--- src/rtl/inv_firstround.sv ---
`default_nettype none
// ============================================================================
// inv_firstround : first decrypt step -- AddRoundKey(ROUND), InvShiftRows,
//                  byte-serial InvSubBytes through one shared inverse S-box.
// Revision 1.0
// ============================================================================
module inv_firstround #(
    parameter int ROUND = 10
) (
    input  logic           clk,
    input  logic           rst,
    input  logic [1407:0]  key,
    input  logic [127:0]   state,
    input  logic           start,
    output logic [127:0]   out,
    output logic           finish
);

    localparam logic [1:0] S_IDLE = 2'd0;
    localparam logic [1:0] S_ISR  = 2'd1;
    localparam logic [1:0] S_SUB  = 2'd2;
    localparam logic [1:0] S_DONE = 2'd3;

    // FIPS-197 InvSbox, entry 0x00 in the MSBs.
    localparam logic [2047:0] INV_SBOX = {
        128'h52096ad53036a538bf40a39e81f3d7fb, 128'h7ce339829b2fff87348e4344c4dee9cb,
        128'h547b9432a6c2233dee4c950b42fac34e, 128'h082ea16628d924b2765ba2496d8bd125,
        128'h72f8f66486689816d4a45ccc5d65b692, 128'h6c704850fdedb9da5e154657a78d9d84,
        128'h90d8ab008cbcd30af7e45805b8b34506, 128'hd02c1e8fca3f0f02c1afbd0301138a6b,
        128'h3a9111414f67dcea97f2cfcef0b4e673, 128'h96ac7422e7ad3585e2f937e81c75df6e,
        128'h47f11a711d29c5896fb7620eaa18be1b, 128'hfc563e4bc6d279209adbc0fe78cd5af4,
        128'h1fdda8338807c731b11210592780ec5f, 128'h60517fa919b54a0d2de57a9f93c99cef,
        128'ha0e03b4dae2af5b0c8ebbb3c83539961, 128'h172b047eba77d626e169146355210c7d
    };

    logic [1:0]   fsm_q, fsm_d;
    logic [3:0]   cnt_q, cnt_d;
    logic [127:0] wreg_q, wreg_d;
    logic [127:0] out_q, out_d;
    logic         finish_q, finish_d;
    logic [127:0] w_round_key;
    logic [7:0]   w_sub_in;
    logic [7:0]   w_sub_out;

    assign w_round_key = key[1407-128*ROUND -: 128];

    // Column-major bytes: s(r,c) is byte 4*c+r; row r is rotated right by r.
    function automatic logic [127:0] inv_shift_rows(input logic [127:0] s);
        logic [127:0] o;
        o = '0;
        for (int c = 0; c < 4; c++) begin
            for (int r = 0; r < 4; r++) begin
                o[127-8*(4*c+r) -: 8] = s[127-8*(4*((c-r+4)%4)+r) -: 8];
            end
        end
        return o;
    endfunction

    always_comb begin
        w_sub_in = 8'h00;
        for (int i = 0; i < 16; i++) begin
            if (cnt_q == i[3:0]) begin
                w_sub_in = wreg_q[127-8*i -: 8];
            end
        end
    end

    assign w_sub_out = INV_SBOX[11'd2047 - {w_sub_in, 3'b000} -: 8];

    always_comb begin
        fsm_d    = fsm_q;
        cnt_d    = cnt_q;
        wreg_d   = wreg_q;
        out_d    = out_q;
        finish_d = 1'b0;
        case (fsm_q)
            S_IDLE: begin
                if (start) begin
                    wreg_d = state ^ w_round_key;
                    fsm_d  = S_ISR;
                end
            end
            S_ISR: begin
                wreg_d = inv_shift_rows(wreg_q);
                cnt_d  = 4'd0;
                fsm_d  = S_SUB;
            end
            S_SUB: begin
                for (int i = 0; i < 16; i++) begin
                    if (cnt_q == i[3:0]) begin
                        wreg_d[127-8*i -: 8] = w_sub_out;
                    end
                end
                cnt_d = cnt_q + 4'd1;
                if (cnt_q == 4'd15) begin
                    fsm_d = S_DONE;
                end
            end
            S_DONE: begin
                out_d    = wreg_q;
                finish_d = 1'b1;
                fsm_d    = S_IDLE;
            end
            default: fsm_d = S_IDLE;
        endcase
    end

    always_ff @(posedge clk or posedge rst) begin
        if (rst) begin
            fsm_q    <= S_IDLE;
            cnt_q    <= 4'd0;
            wreg_q   <= '0;
            out_q    <= '0;
            finish_q <= 1'b0;
        end else begin
            fsm_q    <= fsm_d;
            cnt_q    <= cnt_d;
            wreg_q   <= wreg_d;
            out_q    <= out_d;
            finish_q <= finish_d;
        end
    end

    assign out    = out_q;
    assign finish = finish_q;

endmodule
`default_nettype wire

--- config.mk ---
export PLATFORM = asap7
export DESIGN_NAME = inv_firstround
export DESIGN_NICKNAME = d
export VERILOG_FILES = /design/src/rtl/inv_firstround.sv
export SDC_FILE = /design/constraint.sdc
export NUM_CORES = 1
export LEC_CHECK = 0
export ABC_AREA = 1
export BUFFER_PORTS_ARGS = -buffer_cell BUFx2_ASAP7_75t_R
export CAP_MARGIN = 20
export CORE_AREA = 1 1 55.6 55.8
export CORNER = WC
export CTS_CLUSTER_SIZE = 10
export DETAILED_ROUTE_END_ITERATION = 16
export DIE_AREA = 0 0 56.6 56.8
export GPL_TIMING_DRIVEN = 0
export HOLD_SLACK_MARGIN = 12.0
export SLEW_MARGIN = 40
export SYNTH_ARGS = -nofsm -noshare
export SYNTH_HDL_FRONTEND = slang
export SYNTH_SLANG_ARGS = --single-unit
export TNS_END_PERCENT = 5
--- constraint.sdc ---
# times in ps, capacitances in fF
create_clock -name clk -period 3660 [get_ports clk]
set_clock_uncertainty 10 [all_clocks]
set_input_delay 732 -clock clk [delete_from_list [all_inputs] [get_ports clk]]
set_output_delay 732 -clock clk [all_outputs]
set_load 3 [all_outputs]
Word level (Yosys, flattened, before mapping)

Cells that the tools add are included.

Flip-flop bits (word level): 263
Bits in writable memories: 0
ROM bits: 0
Bits of input ports: 1539
Bits in latches: 0
Memories kept: 0
Output and inout bits: 129

Eq/ne operators: 35
Multiplexer cells: 39
Multipliers: 0
Add/sub/neg operators: 2
Reduce and logical (&&, ||, !) cells: 22
Bitwise gates (word level): 2
Div/mod/pow operators: 0
Magnitude comparators: 0
Shift-type cells: 1

Operator list:

| kind                                                         | number |
|---|---|
| indexed part select 2055 x 12 -> 8 bit, first input constant | 1 |
| case mux 128 bit (3 select lines)                            | 1 |
| two-way mux 8 bit                                            | 32 |
| two-way mux 128 bit                                          | 1 |
| XOR 128 bit                                                  | 1 |
| AND reduction 3 bit                                          | 12 |
| != test 2 bit, second input constant                         | 17 |
| equality test 4 bit, second input constant                   | 8 |
| equality test 4 x 3 -> 1 bit, second input constant          | 4 |
| AND reduction 4 bit                                          | 4 |
| subtractor 11 bit, first input constant                      | 1 |
| equality test 4 x 2 -> 1 bit, second input constant          | 2 |
| case mux 2 bit (4 select lines)                              | 1 |
| case mux 4 bit (2 select lines)                              | 1 |
| adder 4 x 1 -> 4 bit, second input constant                  | 1 |
| equality test 2 bit, second input constant                   | 2 |
| equality test 4 x 1 -> 1 bit, second input constant          | 1 |
| logical NOT 4 bit                                            | 1 |
| two-way mux 2 bit                                            | 2 |
| nonzero test 2 bit                                           | 2 |
| nonzero test 3 bit                                           | 1 |
| equality test 2 x 1 -> 1 bit, second input constant          | 1 |
| logical NOT 2 bit                                            | 1 |
| AND reduction 2 bit                                          | 1 |
| 2 further kinds                                              | 2 |

Depth between registers and ports, before layout

Gate-level depths: netlist of the first run.

Word-level depth: 21
Mapped depth: 23
Depth with buffers taken out: 19

Worst setup path after synthesis of the first run

OpenSTA, ideal clock, no wires.

Path kind: input -> register
Start: in start
End: reg wreg_q[0]
Arrival: 1071.1 ps
Setup time: 37.1 ps
Path buffers: 1
Setup slack: 2541.8 ps
Data required time: 3612.9 ps
Stages on the path: 8
Cell sequence: OA21x2 NOR2x1 INVx1 AND2x2 BUFx2 INVx1 AOI221x1 AOI21x1

Longest elaborated chain between the ends: 2

RTL lines:

| element                              | RTL line | source |
|---|---|---|
| start, declared                      | 14       | `input logic start,` |
| != test 2 bit (no source line)       | -        |  |
| AND reduction 3 bit (no source line) | -        |  |
| end signal, assigned                 | 118      | `wreg_q <= wreg_d;` |
| end, declared                        | 38       | `logic [127:0] wreg_q, wreg_d;` |

No other way between the ends.
A chain may end at the register's enable or synchronous reset.

Final worst setup path of the first run

Start: in start
End: reg wreg_q[20]

The elaborated chain is that of the path after synthesis.

==> results of run 1 <==
[registers in the layout (all words and copies together), names as in the netlist]
register and count:
out 128, fsm_q 2, cnt_q 4, wreg_q 128
finish 1
[logic make-up (layout without fill, tap and decap cells)]
logic type	count (synthesis)	in the layout	synth area share
buf+inv	446	895	0.0857
xor+xnor	102	102	0.0535
other cells	1	263	0.000143
flops	263	263	0.326
simple gates	806	806	0.252
compound gates	710	710	0.283
[routing by layer]
layer	vias up	track usage	share of wire
M7	-	0	0
M6	0	0	0.00021
M5	10	0.0116	0.043
M4	364	0.0272	0.16
M3	2631	0.102	0.47
M2	15000	0.108	0.33
M1	8752	-	-
[final timing paths]
| path | slack (ps) | startpoint | end | cells past startpoint |
|---|---|---|---|---|
| setup / recovery | 2514 | start | wreg_q[20] | 9 |
| hold / removal | 93 | wreg_q[47] | wreg_q[47] | 2 |
| setup reg to reg | 2645 | cnt_q[2] | wreg_q[33] | 20 |
| hold reg to reg | 93 | wreg_q[47] | wreg_q[47] | 2 |
| max in group asynchronous | 2787 | rst | out[18] | 6 |
| min in group asynchronous | 623 | rst | out[120] | 2 |
[cells in the final DEF, fill, tap and decap left out, drive strengths merged, types with 99 or more instances in the layout]
cell	instances
AOI21	214
AO21	169
INV	311
AND2	115
TIEHI	263
OAI21	148
NAND2	204
DFFASRHQN	263
BUF	584
XOR2	99
NOR2	340
[stage by stage]
stage | setup slack (ps) | hold slack (ps) | util
detailed placement | 2418 | 92.2 | 0.124
floorplan | 1639 | 90.0 | -
finish | 2514 | 92.8 | 0.128
CTS | 2531 | 93.0 | 0.128
global route | 2515 | 96.1 | 0.128
global placement | 1178 | 92.1 | 0.122
[area by class of cell]
class / instances / area [um^2] / share of cell area
clock inverters: 1 / 0.117 / 0.000306
well taps: 608 / 17.7 / 0.0465
flip-flops and latches: 263 / 99.7 / 0.261
multi-input cells: 1618 / 180 / 0.471
plain buffers: 136 / 12.3 / 0.0323
inverters: 310 / 13.9 / 0.0365
tie cells: 263 / 11.5 / 0.0302
repair buffers: 417 / 33.1 / 0.0868
clock buffers: 31 / 13.2 / 0.0346
[worst max-delay path, cell delays in order]
cell      delay, ps
BUFx2            28
OA21x2           46
NOR2x1           58
INVx1            74
OA21x2           48
BUFx2            55
INVx1            78
AOI221x1         59
AOI21x1          25
==> results.py, run 1 <==
metrics = {
    "sta": {
        "worst_pin_slew_ps": 197,
        "finalSetupTns_ps": 0,
        "finalMaxSlewViolations": 0,
        "finalCritPeriodShare": 0.313,
        "fmax_ghz": 0.873,
        "min_period_ps": 1146,
        "finalSetupViolCount": 0,
        "hold_viol": 0,
        "rsz0062_at_grt": "no",
        "relSlewSlack": 0.385,
    },
    "detailed_routing": {
        "m4_length_um": 2230,
        "wl_m2_um": 4740,
        "vias": 26700,
        "post_drt_wl_per_cell_um": 3.89,
        "drtPass1Iterations": 4,
        "routed_wl_um": 14200,
        "ant_nets": 0,
        "remaining_drc_errors": 0,
        "drtIter0Drc": 432,
        "via_per_inst": 7.32,
        "routed-wl-m3_um": 6600,
    },
    "min_path": {
        "min_path_type": "reg -> reg",
    },
    "final_layout": {
        "num-fill-cells": 11200,
        "final_nets": 4578,
        "area_delta_synth_final_pct": 24.8,
        "fin_area_um2": 381,
        "layout.cells.non_filler": 3647,
        "diodes": 0,
        "drive_gt1_frac": 0.309,
    },
    "outcome": {
        "status": "finished clean",
    },
    "grt": {
        "grt.total_usage": 0.0508,
        "grt_start_max_net_pins": 26,
        "overflow": 0,
        "grt_pass1_vias": 22900,
        "grt_pass1_wl_um": 18700,
    },
    "yosys": {
        "syn_area_per_cell_um2": 0.131,
        "synth_cell_types": 38,
        "synthTopCellsByArea": "DFFASRHQNx1, NOR2x1, AOI21x1",
        "synth_flop_cell": "DFFASRHQNx1",
        "syn_area_um2": 306,
        "yosysSeqAreaShare": 0.326,
        "synth_top_area_share": 0.326,
        "ys.warnings.count": 1,
        "synth_most_common_cell": "NOR2x1",
        "synth_cells": 2328,
        "netlist_top_cells_count": "NOR2x1, INVx1, DFFASRHQNx1",
        "synth_top_cell_by_area": "DFFASRHQNx1",
        "async_reset_ff_frac": 1.00,
        "synth-seq-cells": 263,
    },
    "clock_network": {
        "clock_latency_ps": 123,
        "cts_hold_buf": 0,
        "clock-sinks": 263,
        "clockRootBuffer": "BUFx16f",
        "cts_resized": 0,
        "cts_buffers": 30,
        "path_clk_slew_ps": 17,
        "cts_tree": "done",
        "cts.path.max_buffers": 3,
        "cts_setup_buffers": 0,
        "htree_num_levels": 1,
    },
    "placed_design": {
        "placed_cell_area_um2": 368,
        "finalWeightedCongestion": 0.633,
        "portBuffers": 387,
        "dp_hpwl_um": 12000,
        "dpl.cell_count": 3611,
    },
    "critical_path": {
        "path_class": "in -> reg",
        "worstPathMaxFanout": 9,
        "end_kind": "flop",
        "cp.required_ps": 3724,
        "critPathLaunchType": "input port",
        "worstPathArrival_ps": 1210,
    },
    "die": {
        "num_io_pins": 1668,
        "num_rows": 202,
        "start_util": 0.103,
        "chipHeight_um": 56.8,
        "die_x_um": 56.6,
        "core-area_um2": 2970,
        "dieArea_um2": 3210,
    },
    "job": {
        "maxCapViolCount": 0,
    },
}
Power of run 1 is not shown: default switching activity piles up to over one toggle a cycle in this logic, so the estimate is an artifact.
==> run 2, diff against run 1 <==
--- a/config.mk
+++ b/config.mk
@@ -8,11 +8,11 @@
 export ABC_AREA = 1
 export BUFFER_PORTS_ARGS = -buffer_cell BUFx2_ASAP7_75t_R
 export CAP_MARGIN = 20
-export CORE_AREA = 1 1 55.6 55.8
+export CORE_AREA = 1 1 56.3 56.5
 export CORNER = WC
 export CTS_CLUSTER_SIZE = 10
 export DETAILED_ROUTE_END_ITERATION = 16
-export DIE_AREA = 0 0 56.6 56.8
+export DIE_AREA = 0 0 57.3 57.5
 export GPL_TIMING_DRIVEN = 0
 export HOLD_SLACK_MARGIN = 12.0
 export SLEW_MARGIN = 40
==> constraint.sdc (replaced) <==
# times in ps, capacitances in fF
create_clock -name clk -period 1080 [get_ports clk]
set_clock_uncertainty 10 [all_clocks]
set_input_delay 216 -clock clk [delete_from_list [all_inputs] [get_ports clk]]
set_output_delay 216 -clock clk [all_outputs]
set_load 3 [all_outputs]
==> run 2 against run 1 <==
Net effect:
- worst hold slack got worse by 0.30 ps
- routed wire length fell by 0.54%
- register-to-register slack got worse by 2600 ps
- via count decreased by 0.17%
- critical path depth is 10 higher
- global-route usage is 0.15 points lower
- non-clock buffer count shrank 2
- worst setup slack lost 2400 ps
- die area up 2.5%
- sequential share of layout area about the same
- count of clock-buffer cells in the layout fell by 1
- first-iteration DRC count is 19% higher
- critical path type is now reg -> reg
==> results.py, run 2 (same netlist as run 1, synthesis figures left out) <==
metrics = {
    "outcome": {
        "status": "finished clean",
    },
    "clock_network": {
        "htree_num_levels": 1,
        "cts_tree": "done",
        "cts_setup_buffers": 0,
        "path_clk_slew_ps": 17,
        "cts_hold_buf": 0,
        "cts_resized": 0,
        "clock_latency_ps": 123,
        "clock-sinks": 263,
        "cts.path.max_buffers": 3,
        "clockRootBuffer": "BUFx16f",
        "cts_buffers": 30,
    },
    "die": {
        "core-area_um2": 3060,
        "die_x_um": 57.3,
        "num_io_pins": 1668,
        "chipHeight_um": 57.5,
        "dieArea_um2": 3290,
        "start_util": 0.100,
        "num_rows": 205,
    },
    "sta": {
        "rsz0062_at_grt": "no",
        "fmax_ghz": 0.999,
        "hold_viol": 0,
        "worst_pin_slew_ps": 183,
        "min_period_ps": 1001,
        "finalMaxSlewViolations": 0,
        "fin_ws_ps": 79.5,
        "relSlewSlack": 0.427,
        "finalSetupViolCount": 0,
        "finalCritPeriodShare": 0.926,
        "timing.hold.ws_ps": 92.5,
    },
    "placed_design": {
        "dp_hpwl_um": 12000,
        "dp_slack_ps": 113,
        "finalWeightedCongestion": 0.634,
        "portBuffers": 387,
        "dpl.cell_count": 3616,
    },
    "detailed_routing": {
        "remaining_drc_errors": 0,
        "via_per_inst": 7.30,
        "routed-wl-m3_um": 6570,
        "routed_wl_um": 14100,
        "vias": 26700,
        "drtIter0Drc": 515,
        "post_drt_wl_per_cell_um": 3.86,
        "drtPass1Iterations": 4,
        "m4_length_um": 2100,
        "ant_nets": 0,
        "wl_m2_um": 4800,
    },
    "final_layout": {
        "final_nets": 4576,
        "area_delta_synth_final_pct": 24.7,
        "fin_util": 0.125,
        "layout.cells.non_filler": 3654,
        "drive_gt1_frac": 0.309,
        "diodes": 0,
        "layout_common_cells": "BUFx2, NOR2x1, INVx1",
        "final_common_cell": "BUFx2",
    },
    "grt": {
        "overflow": 0,
        "grt_pass1_vias": 22900,
        "grt_pass1_wl_um": 18500,
        "grt_start_max_net_pins": 36,
        "grt.total_usage": 0.0494,
    },
    "critical_path": {
        "path_class": "reg -> reg",
        "cp.required_ps": 1147,
        "rr_worst_depth": 19,
        "end_kind": "flop",
        "worstPathArrival_ps": 1067,
        "critPathLaunchType": "flop",
        "worstPathMaxFanout": 10,
    },
    "job": {
        "maxCapViolCount": 0,
    },
    "min_path": {
        "min_path_type": "reg -> reg",
        "hold-path-cell-count": 2,
    },
}
[run 2: cell type report]
type                            count  area [um^2]
Buffer                            136         12.3
Fill cell                       11500         2680
Timing Repair Buffer              415         32.6
Clock buffer                       30         12.8
Tie cell                          263         11.5
Inverter                          310         14.0
Sequential cell                   263         99.7
Multi-Input combinational cell   1618          180
Clock inverter                      2        0.496
Tap cell                          617         18.0
[run 2: path summary, 6_finish.rpt]
| kind | startpoint | end | slack, ps |
|---|---|---|---|
| setup / recovery | cnt_q[2] | wreg_q[115] | 79 |
| hold / removal | wreg_q[109] | wreg_q[109] | 93 |
| setup reg to reg | cnt_q[2] | wreg_q[115] | 79 |
| hold reg to reg | wreg_q[109] | wreg_q[109] | 93 |
| max in group asynchronous | rst | out[10] | 683 |
| min in group asynchronous | rst | out[61] | 103 |
[run 2: routing by layer]
layer,vias to the layer above,share of wire,global-route usage
M1,8748,-,-
M2,14900,0.34,0.107
M3,2657,0.47,0.0986
M4,383,0.15,0.0229
M5,10,0.044,0.0115
M6,2,0.00028,0
M7,-,0.00071,0.000302
[run 2: metrics by stage]
step	setup TNS (ps)	instance area, um^2
2_1_floorplan	0	317
3_3_place_gp	-4782	363
3_5_place_dp	0	367
4_1_cts	0	381
5_1_grt	0	381
6_report	0	381
[run 2: critical path, stage by stage, from the launching register on]
cell,delay [ps]
DFFASRHQNx1,96
BUFx12f,38
INVx5,15
NAND2x2,62
NOR2x2,66
AO21x1,48
OAI21x1,29
NAND2x1,21
AOI21x1,88
NAND2x2,82
NAND2x2,70
NAND2x1,35
INVx1,24
NOR2x1,19
OAI21x1,31
AOI21x1,24
AOI21x1,35
NAND2x2,57
BUFx4f,65
AOI21x1,25
Power of run 2 is left out for the same reason.
==> run 3, diff against run 2 <==
--- a/config.mk
+++ b/config.mk
@@ -10,6 +10,7 @@
 export CAP_MARGIN = 20
 export CORE_AREA = 1 1 56.3 56.5
 export CORNER = WC
+export CTS_BUF_LIST = BUFx16f_ASAP7_75t_R
 export CTS_CLUSTER_SIZE = 10
 export DETAILED_ROUTE_END_ITERATION = 16
 export DIE_AREA = 0 0 57.3 57.5
==> run 3 against run 2 <==
Net effect:
- worst hold slack worse by 0.48 ps
- die area unchanged
- largest cell class unchanged
- fmax increased by 0.17%
- first-iteration DRC count up 12%
- worst setup slack improved by 1.7 ps
- core utilization fell by 0.10 points
==> results.py, run 3 (same netlist as run 1, synthesis figures left out) <==
metrics = {
    "critical_path": {
        "cp.required_ps": 1138,
        "worstPathArrival_ps": 1057,
        "worstPathMaxFanout": 10,
        "end_kind": "flop",
        "critPathLaunchType": "flop",
        "path_class": "reg -> reg",
    },
    "sta": {
        "finalMaxSlewViolations": 0,
        "relSlewSlack": 0.441,
        "min_period_ps": 999,
        "rsz0062_at_grt": "no",
        "worst_pin_slew_ps": 179,
        "finalSetupViolCount": 0,
        "hold_viol": 0,
        "fmax_ghz": 1.00,
        "finalCritPeriodShare": 0.925,
    },
    "clock_network": {
        "cts.path.max_buffers": 3,
        "cts_setup_buffers": 0,
        "cts_tree": "done",
        "clockRootBuffer": "BUFx16f",
        "htree_num_levels": 1,
        "clock_latency_ps": 117,
        "cts_hold_buf": 0,
        "cts_buffers": 30,
        "clock-sinks": 263,
        "cts_resized": 0,
        "path_clk_slew_ps": 16,
    },
    "grt": {
        "grt_pass1_wl_um": 18500,
        "grt_start_max_net_pins": 36,
        "overflow": 0,
        "grt_pass1_vias": 22900,
        "grt.total_usage": 0.0493,
    },
    "detailed_routing": {
        "routed_wl_um": 14100,
        "vias": 26700,
        "drtIter0Drc": 577,
        "drtPass1Iterations": 4,
        "remaining_drc_errors": 0,
        "via_per_inst": 7.31,
        "ant_nets": 0,
        "post_drt_wl_per_cell_um": 3.86,
    },
    "placed_design": {
        "placed_cell_area_um2": 367,
        "dpl.cell_count": 3616,
        "portBuffers": 387,
        "dp_hpwl_um": 12000,
        "finalWeightedCongestion": 0.634,
    },
    "die": {
        "chipHeight_um": 57.5,
        "num_io_pins": 1668,
        "num_rows": 205,
        "core-area_um2": 3060,
        "dieArea_um2": 3290,
        "die_x_um": 57.3,
        "start_util": 0.100,
    },
    "final_layout": {
        "diodes": 0,
        "ff_latch_area_um2": 99.7,
        "final_common_cell": "BUFx2",
        "multi_input_area_um2": 180,
        "area_delta_synth_final_pct": 23.6,
        "layout.cells.non_filler": 3654,
        "num-fill-cells": 11600,
        "fin_area_um2": 378,
        "final_nets": 4576,
        "layout_common_cells": "BUFx2, NOR2x1, INVx1",
        "drive_gt1_frac": 0.309,
        "fin_util": 0.124,
    },
    "outcome": {
        "status": "finished clean",
    },
    "job": {
        "maxCapViolCount": 0,
    },
    "min_path": {
        "min_path_type": "reg -> reg",
    },
}
## run 3: changes by cell type in the layout (fill, tap and decap cells not counted)
cell / delta
CKINVDCx12: -1
BUFx24: -27
BUFx16f: +27
CKINVDCx11: +1
## run 3: worst paths after layout
| path | cells after the start | startpoint | slack, ps | end |
|---|---|---|---|---|
| setup reg to reg | 19 | cnt_q[2] | 81 | wreg_q[115] |
| min in group asynchronous | 2 | rst | 108 | out[61] |
| max in group asynchronous | 6 | rst | 683 | out[42] |
| hold reg to reg | 2 | wreg_q[109] | 92 | wreg_q[109] |
| hold / removal | 2 | wreg_q[109] | 92 | wreg_q[109] |
| setup / recovery | 19 | cnt_q[2] | 81 | wreg_q[115] |
## run 3: layer usage
layer  vias up  global-route usage  routed length, um
M1        8748                   -                  -
M2       14900               0.107               4810
M3        2651              0.0991               6610
M4         360              0.0227               2080
M5           8              0.0109                591
M6           6                   0                  0
M7           -            0.000302                 14
## run 3: layout make-up
cell class                      instances  area share
Clock buffer                           30      0.0255
Clock inverter                          2     0.00131
Buffer                                136      0.0326
Sequential cell                       263       0.264
Timing Repair Buffer                  415      0.0862
Tap cell                              617      0.0476
Tie cell                              263      0.0304
Inverter                              310      0.0369
Multi-Input combinational cell       1618       0.476
## run 3: worst max-delay path: stages (launching register included)
cell and delay, ps:
DFFASRHQNx1 96, BUFx12f 39, INVx5 15, NAND2x2 62, NOR2x2 65, AO21x1 48
OAI21x1 28, NAND2x1 21, AOI21x1 87, NAND2x2 81, NAND2x2 69, NAND2x1 35
INVx1 24, NOR2x1 19, OAI21x1 31, AOI21x1 23, AOI21x1 34, NAND2x2 57
BUFx4f 66, AOI21x1 25
## run 3: through the flow
step | TNS [ps] | setup WS (ps) | hold slack (ps)
finish | 0 | 81.2 | 92.1
global route | 0 | 65.4 | 94.6
CTS | 0 | 95.4 | 92.2
detailed placement | 0 | 113 | 92.1
global placement | -4782 | -50.8 | 91.8
floorplan | 0 | 228 | 90.0
Power of run 3 is left out for the same reason.
